--- src/rtl/fetch_unit_pkg.sv ---
// Shared definitions for the instruction fetch stage: FSM state encoding and
// default PC / instruction widths.
package fetch_unit_pkg;

  typedef enum logic [1:0] {
    IDLE  = 2'd0,
    RUN   = 2'd1,
    DRAIN = 2'd2
  } fetch_state_t;

  localparam int unsigned PC_W_DEFAULT   = 2;
  localparam int unsigned INST_W_DEFAULT = 32;

endpackage

--- src/rtl/fetch_fifo.sv ---
// Synchronous prefetch FIFO with flush. The head read holds the last presented
// word while empty, so downstream data does not change when out_valid drops.
module fetch_fifo #(
  parameter int unsigned WIDTH = 34,
  parameter int unsigned DEPTH = 2,
  localparam int unsigned CW   = $clog2(DEPTH + 1)
) (
  input  logic             clk,
  input  logic             reset_n,
  input  logic             push,
  input  logic             pop,
  input  logic             flush,
  input  logic [WIDTH-1:0] din,
  output logic [WIDTH-1:0] dout,
  output logic             full,
  output logic             empty,
  output logic [CW-1:0]    count
);

  localparam int unsigned AW = $clog2(DEPTH);

  logic [WIDTH-1:0] mem [DEPTH];
  logic [AW-1:0]    rd_ptr;
  logic [AW-1:0]    wr_ptr;
  logic [CW-1:0]    count_q;
  logic [WIDTH-1:0] last_q;
  logic             do_push;
  logic             do_pop;

  assign empty   = (count_q == '0);
  assign full    = (count_q == CW'(DEPTH));
  assign count   = count_q;
  assign do_pop  = pop && !empty;
  assign do_push = push && !flush && (!full || do_pop);
  assign dout    = empty ? last_q : mem[rd_ptr];

  always_ff @(posedge clk) begin
    if (do_push) begin
      mem[wr_ptr] <= din;
    end
  end

  always_ff @(posedge clk) begin
    if (!reset_n) begin
      rd_ptr  <= '0;
      wr_ptr  <= '0;
      count_q <= '0;
      last_q  <= '0;
    end else begin
      // Capture the head whenever it disappears (pop or flush) so dout holds.
      if ((do_pop || flush) && !empty) begin
        last_q <= mem[rd_ptr];
      end
      if (flush) begin
        rd_ptr  <= '0;
        wr_ptr  <= '0;
        count_q <= '0;
      end else begin
        if (do_pop) begin
          rd_ptr <= rd_ptr + AW'(1);
        end
        if (do_push) begin
          wr_ptr <= wr_ptr + AW'(1);
        end
        if (do_push && !do_pop) begin
          count_q <= count_q + CW'(1);
        end else if (do_pop && !do_push) begin
          count_q <= count_q - CW'(1);
        end
      end
    end
  end

endmodule

--- src/rtl/fetch_unit.sv ---
// Instruction fetch stage: PC, IDLE/RUN/DRAIN control, prefetch FIFO.
// Optional FETCH_PERF_EN adds saturating fetch_count / stall_count outputs.
module fetch_unit
  import fetch_unit_pkg::*;
#(
  parameter int unsigned PC_W   = PC_W_DEFAULT,
  parameter int unsigned INST_W = INST_W_DEFAULT,
  parameter int unsigned DEPTH  = 2
) (
  input  logic              clk,
  input  logic              reset_n,
  input  logic              en,
  input  logic              redirect_valid,
  input  logic [PC_W-1:0]   redirect_pc,
  output logic              im_cs,
  output logic [PC_W-1:0]   im_addr,
  input  logic [INST_W-1:0] im_data,
  output logic              out_valid,
  input  logic              out_ready,
  output logic [INST_W-1:0] out_inst,
`ifdef FETCH_PERF_EN
  output logic [15:0]       fetch_count,
  output logic [15:0]       stall_count,
`endif
  output logic [PC_W-1:0]   out_pc
);

  localparam int unsigned FW = INST_W + PC_W;
  localparam int unsigned CW = $clog2(DEPTH + 1);

  fetch_state_t     state_q;
  fetch_state_t     state_d;
  logic [PC_W-1:0]  pc_q;
  logic             fetch;
  logic             pop;
  logic             fifo_full;
  logic             fifo_empty;
  logic [CW-1:0]    fifo_count;
  logic             empty_after_pop;
  logic [FW-1:0]    fifo_dout;

  assign pop             = out_valid && out_ready;
  assign empty_after_pop = fifo_empty || ((fifo_count == CW'(1)) && pop);

  always_comb begin
    state_d = state_q;
    fetch   = 1'b0;
    unique case (state_q)
      IDLE: begin
        if (en) begin
          state_d = RUN;
        end
      end
      RUN: begin
        if (!en) begin
          state_d = (redirect_valid || empty_after_pop) ? IDLE : DRAIN;
        end else begin
          fetch = (!fifo_full || pop) && !redirect_valid;
        end
      end
      DRAIN: begin
        if (redirect_valid) begin
          state_d = IDLE;
        end else if (en) begin
          state_d = RUN;
        end else if (empty_after_pop) begin
          state_d = IDLE;
        end
      end
      default: state_d = IDLE;
    endcase
  end

  // Gated by reset_n so no memory access is issued during a reset cycle.
  assign im_cs   = fetch && reset_n;
  assign im_addr = pc_q;

  always_ff @(posedge clk) begin
    if (!reset_n) begin
      state_q <= IDLE;
      pc_q    <= '0;
    end else begin
      state_q <= state_d;
      if (redirect_valid) begin
        pc_q <= redirect_pc;
      end else if (fetch) begin
        pc_q <= pc_q + PC_W'(1);
      end
    end
  end

  fetch_fifo #(
    .WIDTH (FW),
    .DEPTH (DEPTH)
  ) u_fifo (
    .clk     (clk),
    .reset_n (reset_n),
    .push    (im_cs),
    .pop     (pop),
    .flush   (redirect_valid),
    .din     ({im_data, pc_q}),
    .dout    (fifo_dout),
    .full    (fifo_full),
    .empty   (fifo_empty),
    .count   (fifo_count)
  );

  assign out_valid = !fifo_empty;
  assign out_inst  = fifo_dout[FW-1:PC_W];
  assign out_pc    = fifo_dout[PC_W-1:0];

`ifdef FETCH_PERF_EN
  always_ff @(posedge clk) begin
    if (!reset_n) begin
      fetch_count <= '0;
      stall_count <= '0;
    end else begin
      if (im_cs && (fetch_count != '1)) begin
        fetch_count <= fetch_count + 16'd1;
      end
      if ((state_q == RUN) && out_valid && !out_ready && (stall_count != '1)) begin
        stall_count <= stall_count + 16'd1;
      end
    end
  end
`endif

endmodule

--- config.mk ---
export PLATFORM = ihp-sg13g2
export DESIGN_NAME = fetch_unit
export DESIGN_NICKNAME = d
export VERILOG_FILES = /design/src/rtl/fetch_unit_pkg.sv /design/src/rtl/fetch_fifo.sv /design/src/rtl/fetch_unit.sv
export SDC_FILE = /design/constraint.sdc
export NUM_CORES = 1
export LEC_CHECK = 0
export ABC_AREA = 1
export BUFFER_PORTS_ARGS = -buffer_cell sg13g2_buf_2
export CAP_MARGIN = 10
export CORE_MARGIN = 20
export CORE_UTILIZATION = 57
export CTS_CLUSTER_DIAMETER = 60
export DETAILED_ROUTE_END_ITERATION = 8
export GPL_ROUTABILITY_DRIVEN = 0
export GPL_TIMING_DRIVEN = 0
export PLACE_DENSITY = 0.81
export SKIP_CTS_REPAIR_TIMING = 1
export SYNTH_ARGS = -nofsm -noshare
export SYNTH_HDL_FRONTEND = slang
export SYNTH_SLANG_ARGS = --single-unit
--- constraint.sdc ---
create_clock -name clk -period 1.62 [get_ports clk]
set_clock_uncertainty 0.2 [all_clocks]
set_input_delay 0.243 -clock clk [delete_from_list [all_inputs] [get_ports clk]]
set_output_delay 0.243 -clock clk [all_outputs]
set_load 0.005 [all_outputs]
--- ihp-sg13g2_excerpts/config.mk ---
# Some lines of ihp-sg13g2/config.mk
# A value set with ?= is a default, which the design's own settings replace.
export DONT_USE_CELLS += \
sg13g2_lgcp_1 \
sg13g2_sighold \
sg13g2_slgcp_1 \
sg13g2_dfrbp_2
export IO_PLACER_V ?= Metal2
export IO_PLACER_H ?= Metal3
export MIN_ROUTING_LAYER    ?= Metal2
export MAX_ROUTING_LAYER    ?= Metal5
--- ihp-sg13g2_excerpts/tech.lef ---
# Some lines of ihp-sg13g2/lef/sg13g2_tech.lef
LAYER Metal2
  TYPE ROUTING ;
  DIRECTION VERTICAL ;
  PITCH 0.48 ;
  WIDTH 0.20 ;
END Metal2
LAYER Metal3
  TYPE ROUTING ;
  DIRECTION HORIZONTAL ;
  PITCH 0.42 ;
  WIDTH 0.20 ;
END Metal3
LAYER Metal4
  TYPE ROUTING ;
  DIRECTION VERTICAL ;
  PITCH 0.48 ;
  WIDTH 0.20 ;
END Metal4
LAYER Metal5
  TYPE ROUTING ;
  DIRECTION HORIZONTAL ;
  PITCH 0.42 ;
  WIDTH 0.20 ;
END Metal5
# Some lines of ihp-sg13g2/lef/sg13g2_stdcell.lef
SITE CoreSite
  CLASS CORE ;
  SIZE 0.48 BY 3.78 ;
END CoreSite
--- ihp-sg13g2_excerpts/setRC.tcl ---
# Some lines of ihp-sg13g2/setRC.tcl
# kohm/um and pF/um, for estimates until the routed wires are extracted.
set_layer_rc -layer Metal2 -resistance 2.53519E-03 -capacitance 1.69121E-04
set_layer_rc -layer Metal3 -resistance 1.54329E-03 -capacitance 1.82832E-04
set_layer_rc -layer Metal4 -resistance 6.31424E-04 -capacitance 1.66454E-04
set_layer_rc -layer Metal5 -resistance 6.84051E-04 -capacitance 8.57431E-05
set_wire_rc -signal -resistance 2.07259E-03 -capacitance 1.73072E-04
set_wire_rc -clock -resistance 2.48603E-03 -capacitance 1.44812E-04
--- ihp-sg13g2_excerpts/cells.lib ---
/* An excerpt, not the whole library; the values are those that the flow read. It holds, for a
   selection of cell families, the type with the most total area after synthesis. It also covers
   part of the worst setup path after synthesis. Delay tables are given for some arcs of that path,
   cut to the rows and columns near its slews and loads. Other cells, attributes and tables are
   omitted. */
/* ihp-sg13g2/lib/sg13g2_stdcell_typ_1p20V_25C.lib */
library (sg13g2_stdcell_typ_1p20V_25C) {
  delay_model : table_lookup;
  capacitive_load_unit (1,pf);
  leakage_power_unit : "1pW";
  time_unit : "1ns";
  voltage_unit : "1V";
  input_threshold_pct_fall : 50;
  input_threshold_pct_rise : 50;
  nom_temperature : 25;
  nom_voltage : 1.2;
  output_threshold_pct_fall : 50;
  output_threshold_pct_rise : 50;
  slew_lower_threshold_pct_fall : 20;
  slew_lower_threshold_pct_rise : 20;
  slew_upper_threshold_pct_fall : 80;
  slew_upper_threshold_pct_rise : 80;
  operating_conditions (sg13g2_stdcell_typ_1p20V_25C) {
    process : 1;
    temperature : 25;
    voltage : 1.2;
  }
  lu_table_template (TIMING_DELAY_7x7ds1) {
    variable_1 : input_net_transition;
    variable_2 : total_output_net_capacitance;
  }
  cell (sg13g2_a21oi_1) {
    area : 9.072;
    cell_leakage_power : 114.477;
    pin (Y) {
      direction : "output";
      function : "!((A1*A2)+B1)";
      max_capacitance : 0.3;
    }
    pin (A1) {
      direction : "input";
      capacitance : 0.00301392;
    }
    pin (A2) {
      direction : "input";
      capacitance : 0.00304949;
    }
    pin (B1) {
      direction : "input";
      capacitance : 0.00287829;
    }
  }
  cell (sg13g2_buf_4) {
    area : 14.5152;
    pin (X) {
      direction : "output";
      function : "A";
      max_capacitance : 1.2;
      timing () {
        related_pin : "A";
        timing_sense : positive_unate;
        timing_type : combinational;
        cell_fall (TIMING_DELAY_7x7ds1) {
          index_1 ("0.0186, 0.0966");
          index_2 ("0.001, 0.0936, 0.156");
          values ( \
            "0.0624446, 0.126646, 0.162059", \
            "0.0998451, 0.165055, 0.200625" \
          );
        }
      }
    }
    pin (A) {
      direction : "input";
      capacitance : 0.00370215;
    }
  }
  cell (sg13g2_buf_8) {
    area : 23.5872;
    pin (X) {
      direction : "output";
      function : "A";
      max_capacitance : 2.4;
      timing () {
        related_pin : "A";
        timing_sense : positive_unate;
        timing_type : combinational;
        cell_fall (TIMING_DELAY_7x7ds1) {
          index_1 ("0.0186, 0.0966, 0.174");
          index_2 ("0.001, 0.1872");
          values ( \
            "0.0630408, 0.128584", \
            "0.100198, 0.166951", \
            "0.124937, 0.193854" \
          );
        }
      }
    }
    pin (A) {
      direction : "input";
      capacitance : 0.00856578;
    }
  }
  cell (sg13g2_dfrbpq_1) {
    area : 48.9888;
    cell_leakage_power : 510.516;
    pin (Q) {
      direction : "output";
      function : "IQ";
      max_capacitance : 0.3;
    }
    pin (CLK) {
      direction : "input";
      capacitance : 0.00276968;
    }
    pin (D) {
      direction : "input";
      capacitance : 0.00141962;
    }
    pin (RESET_B) {
      direction : "input";
      capacitance : 0.00508666;
    }
    ff (IQ,IQN) {
      clear : "RESET_B'";
      clocked_on : "CLK";
      next_state : "D";
    }
  }
  cell (sg13g2_nand2_2) {
    area : 10.8864;
    pin (Y) {
      direction : "output";
      function : "!(A*B)";
      max_capacitance : 0.6;
      timing () {
        related_pin : "A";
        timing_sense : negative_unate;
        timing_type : combinational;
        cell_fall (TIMING_DELAY_7x7ds1) {
          index_1 ("0.0186, 0.0966");
          index_2 ("0.001, 0.0468");
          values ( \
            "0.027759, 0.128487", \
            "0.0486642, 0.169885" \
          );
        }
      }
    }
    pin (A) {
      direction : "input";
      capacitance : 0.00559162;
    }
    pin (B) {
      direction : "input";
      capacitance : 0.00571313;
    }
  }
  cell (sg13g2_nand2b_2) {
    area : 14.5152;
    pin (Y) {
      direction : "output";
      function : "!(!A_N*B)";
      max_capacitance : 0.6;
      timing () {
        related_pin : "B";
        timing_sense : negative_unate;
        timing_type : combinational;
        cell_fall (TIMING_DELAY_7x7ds1) {
          index_1 ("0.174, 0.3294");
          index_2 ("0.001, 0.0468");
          values ( \
            "0.0602434, 0.206255", \
            "0.0761152, 0.262702" \
          );
        }
      }
    }
    pin (A_N) {
      direction : "input";
      capacitance : 0.00219968;
    }
    pin (B) {
      direction : "input";
      capacitance : 0.00561566;
    }
  }
  cell (sg13g2_nor2_2) {
    area : 10.8864;
    pin (Y) {
      direction : "output";
      function : "!(A+B)";
      max_capacitance : 0.3;
      timing () {
        related_pin : "A";
        timing_sense : negative_unate;
        timing_type : combinational;
        cell_rise (TIMING_DELAY_7x7ds1) {
          index_1 ("0.0186, 0.0966");
          index_2 ("0.001, 0.0234");
          values ( \
            "0.0393946, 0.106203", \
            "0.0627281, 0.136898" \
          );
        }
      }
    }
    pin (A) {
      direction : "input";
      capacitance : 0.00580332;
    }
    pin (B) {
      direction : "input";
      capacitance : 0.00560432;
    }
  }
  cell (sg13g2_nor3_2) {
    area : 16.3296;
    pin (Y) {
      direction : "output";
      function : "!(A+B+C)";
      max_capacitance : 0.6;
      timing () {
        related_pin : "C";
        timing_sense : negative_unate;
        timing_type : combinational;
        cell_rise (TIMING_DELAY_7x7ds1) {
          index_1 ("0.0186, 0.0966");
          index_2 ("0.001, 0.0468");
          values ( \
            "0.0462979, 0.253526", \
            "0.0695274, 0.282839" \
          );
        }
      }
    }
    pin (A) {
      direction : "input";
      capacitance : 0.00575969;
    }
    pin (B) {
      direction : "input";
      capacitance : 0.0057518;
    }
    pin (C) {
      direction : "input";
      capacitance : 0.00557185;
    }
  }
  cell (sg13g2_o21ai_1) {
    area : 9.072;
    cell_leakage_power : 126.64;
    pin (Y) {
      direction : "output";
      function : "!((A1+A2)*B1)";
      max_capacitance : 0.3;
      timing () {
        related_pin : "A2";
        timing_sense : negative_unate;
        timing_type : combinational;
        cell_rise (TIMING_DELAY_7x7ds1) {
          index_1 ("0.0186, 0.0966, 0.174");
          index_2 ("0.001, 0.0234");
          values ( \
            "0.0584838, 0.216364", \
            "0.0878974, 0.251992", \
            "0.108542, 0.286795" \
          );
        }
      }
    }
    pin (A1) {
      direction : "input";
      capacitance : 0.00337155;
    }
    pin (A2) {
      direction : "input";
      capacitance : 0.0033406;
    }
    pin (B1) {
      direction : "input";
      capacitance : 0.00320963;
    }
  }
}
* Cells and area after synthesis, for the excerpt's cell types
Cells by type:
- dfrbpq_1 | number 111, total area 5437.8 sq um
- o21ai_1 | number 142, total area 1288.2 sq um
- a21oi_1 | number 73, total area 662.3 sq um
- buf_4 | number 11, total area 159.7 sq um
- buf_8 | number 1, total area 23.6 sq um
- nand2_2 | number 2, total area 21.8 sq um
- nor2_2 | number 2, total area 21.8 sq um
- nor3_2 | number 1, total area 16.3 sq um
- nand2b_2 | number 1, total area 14.5 sq um
- other types (17) | number 247, total area 2023.0 sq um
- total | number 591, total area 9668.9 sq um

* Slew, load and delay along the worst setup path after synthesis
No wires, ideal clock.
Start of the path: kind input-to-reg, arrival at the input port 0.2430 ns
Arcs:
- buf_8 | pins A to X, edge in and out fall to fall, input transition 0.0000 ns, fanout 7, load capacitance 0.0240 pF, arc delay 0.0622 ns, arrival at the output 0.3052 ns
- nor2_2 | pins A to Y, edge in and out fall to rise, input transition 0.0240 ns, fanout 1, load capacitance 0.0057 pF, arc delay 0.0551 ns, arrival at the output 0.3603 ns
- nand2_2 | pins A to Y, edge in and out rise to fall, input transition 0.0431 ns, fanout 2, load capacitance 0.0082 pF, arc delay 0.0513 ns, arrival at the output 0.4116 ns
- nor3_2 | pins C to Y, edge in and out fall to rise, input transition 0.0411 ns, fanout 6, load capacitance 0.0251 pF, arc delay 0.1632 ns, arrival at the output 0.5747 ns
- nand2b_2 | pins B to Y, edge in and out rise to fall, input transition 0.1918 ns, fanout 1, load capacitance 0.0036 pF, arc delay 0.0704 ns, arrival at the output 0.6452 ns
- buf_4 | pins A to X, edge in and out fall to fall, input transition 0.0518 ns, fanout 5, load capacitance 0.0309 pF, arc delay 0.0992 ns, arrival at the output 0.7444 ns
- buf_16 | pins A to X, edge in and out fall to fall, input transition 0.0391 ns, fanout 10, load capacitance 0.0563 pF, arc delay 0.0827 ns, arrival at the output 0.8272 ns
- buf_16 | pins A to X, edge in and out fall to fall, input transition 0.0271 ns, fanout 10, load capacitance 0.0315 pF, arc delay 0.0726 ns, arrival at the output 0.8997 ns
- o21ai_1 | pins A2 to Y, edge in and out fall to rise, input transition 0.0222 ns, fanout 1, load capacitance 0.0014 pF, arc delay 0.0627 ns, arrival at the output 0.9625 ns
End of the path: arrival time 0.9625 ns, required time 1.2934 ns, slack 0.3309 ns

==> flow_summary.toml <==
[clock_tree]
cts_tree = "built"
htreeDepth = 4
clkLatencyLatePin_ns = 0.35
cts_buffers = 17
clk_pin_slew_ns = 0.04
clockRootBuffer = "buf_4"
cts.sinks = 111
clk_path_buf_depth = 2

[worst_setup_path]
end_kind = "primary output"
worstPathRequired_ns = 1.18
cp_max_fo = 8
path_class = "register to primary output"
crit_arrival_ns = 1.22
cp-start-kind = "register"
cpPeakStageDelay_ns = 0.22
path_common_cell = "buf_16"
cp_slowest_cell = "dfrbpq_2"
crit_chain = "buf_8, buf_16, buf_16, buf_16, o21ai_1, a21oi_2, buf_2"

[global_route]
grt_max_degree = 17
grtUsageTotal = 0.09748
grt_antenna_before_repair = 0
overflow = 0
grt_pass1_wl_mm = 31.84
grt_pass1_vias = 4846

[sta]
drv_fanout = 1
worstMarginPinSlew_ns = 0.2385
setup_ws_ns = -0.03943
relSlewSlack = 0.9049
slew_viol_final = 0
fmax_mhz = 602.6
min_period_over_period = 1.024
setup_viol = 22
grt_setup_unrepaired = "yes"
final-hold-violation-count = 0
period_minus_slack_ns = 1.659

[route]
drtAntennaViolNets = 0
drc = 0
drt-wirelength-per-cell_um = 26.29
detail_route.vias_per_cell = 5.893
via_count = 5339
drt-pass1-iter-count = 5
drt_first_iter_violations = 396
wl_mm = 23.82

[die]
dieWidth_um = 170.2
initial_core_util = 0.5959
coreArea_um2 = 16230
row_count = 33
io_pins = 77
die_area_um2 = 28980
die_y_um = 170.2
n_tap_cell = 0

[power]
p_leak_nw = 295.7
ir_drop_mv = 9.041
p_per_area_nw_per_um2 = 444.1
finalPower_w = 0.005971

[logic_synthesis]
yosysTopAreaCellShare = 0.5624
ys.warnings.count = 1
synth.largest_area_cell = "dfrbpq_1"
synth_area_per_cell_um2 = 16.36
synthFlopType = "dfrbpq_1"
netlist_area_um2 = 9669
synth_cell_types = 26
synth-seq-cells = 111
yosysSeqAreaShare = 0.5624
synth_cells = 591
synth_area_leaders = "dfrbpq_1 (56%), o21ai_1 (13%), a21oi_1 (6.8%)"

[outcome]
outcome = "finished with violations"
violations = "fanout limit, setup timing"

[min_path]
hold_class = "input port to register"

[layout]
postLayoutCoreUtil = 0.8286
drive_gt1_frac = 0.2141
num-fill-cells = 582
regArea_um2 = 5445
syn_to_final_growth_pct = 39.05
mostFrequentLayoutCell = "o21ai_1"
final_cell_mix = "o21ai_1 (142), tiehi (111), dfrbpq_1 (107)"
diodes = 0
multi_input_area_um2 = 3520
finalNetCount = 946

[job]
max_cap_violations = 0

[placement]
dp_worst_setup_slack_ns = -0.3182
dp_hpwl_mm = 16.08
port_buffers = 75
==> where the power goes <==
part           internal [W]  switching, W  total (W)
combinational      0.000247      0.000276   0.000523
clock              0.000749      0.000654    0.00140
sequential          0.00397     0.0000731    0.00404
==> area by class of cell <==
cell class / count / area share
buffer: 42 / 0.05587
clock buffer: 17 / 0.02915
clock inverter: 1 / 0.0004049
inverter: 44 / 0.01849
multi-input combinational: 391 / 0.2618
sequential: 111 / 0.4050
tie: 111 / 0.05992
timing repair buffer: 189 / 0.1694
==> logic make-up after synthesis <==
group / Yosys count / share of synthesized area
buffers and inverters: 88 / 0.08876
other: 1 / 0.0007506
AO/OA/AOI/OAI: 217 / 0.2044
flip-flops: 111 / 0.5624
AND/OR/NAND/NOR: 174 / 0.1437
==> registers in the layout (all words and copies together), names as in the netlist, named ones only <==
register       count
u_fifo.mem        68
u_fifo.last_q     34
im_addr            2
state_q            2
u_fifo.count       2
u_fifo.rd_ptr      1
u_fifo.wr_ptr      1
==> metrics by stage <==
stage	TNS [ns]	instance area, um2	hold slack, ns	cells
2_1_floorplan	0	10470	0.06274	701
3_3_place_gp	-0.01885	11150	0.07361	776
3_5_place_dp	-9.526	11440	0.07869	816
4_1_cts	-20.25	11840	-0.1310	834
5_1_grt	-3.220	13440	0.08246	906
6_report	-0.3160	13440	0.08165	906
==> critical path, delay by kind of cell, from the launching register on <==
kind / cells / cell delay, ns
flops: 1 / 0.22
buf+inv: 5 / 0.39
compound gates: 2 / 0.26
==> metal layers <==
metal	routed length, um	share of wire	GRT usage
Metal2	13040	0.55	0.2530
Metal5	2	0.000084	0
Metal3	9090	0.38	0.1492
Metal4	1684	0.071	0
==> path summary, 6_finish.rpt <==
path	start	to	slack, ns	cells past startpoint
worst min-delay path	out_ready	u_fifo.count[0]$_SDFFE_PP0P_	0.08	5
worst max-delay path	register	out_inst[9]	-0.04	7
worst max register to register	u_fifo.count[0]$_SDFFE_PP0P_	u_fifo.last_q[3]$_SDFFE_PN0P_	0	11
worst min register to register	u_fifo.mem[1][14]$_DFFE_PP_	u_fifo.mem[1][14]$_DFFE_PP_	0.09	2
==> Yosys cell counts (all sizes together) (5+ instances only) <==
| cell type | instances |
|---|---|
| o21ai | 142 |
| dfrbpq | 111 |
| nand2 | 81 |
| a21oi | 73 |
| buf | 44 |
| inv | 44 |
| nor2 | 43 |
| nand2b | 35 |
| nand3 | 6 |
| nor3 | 5 |
Note: power is estimated with default switching activity, not from simulation.
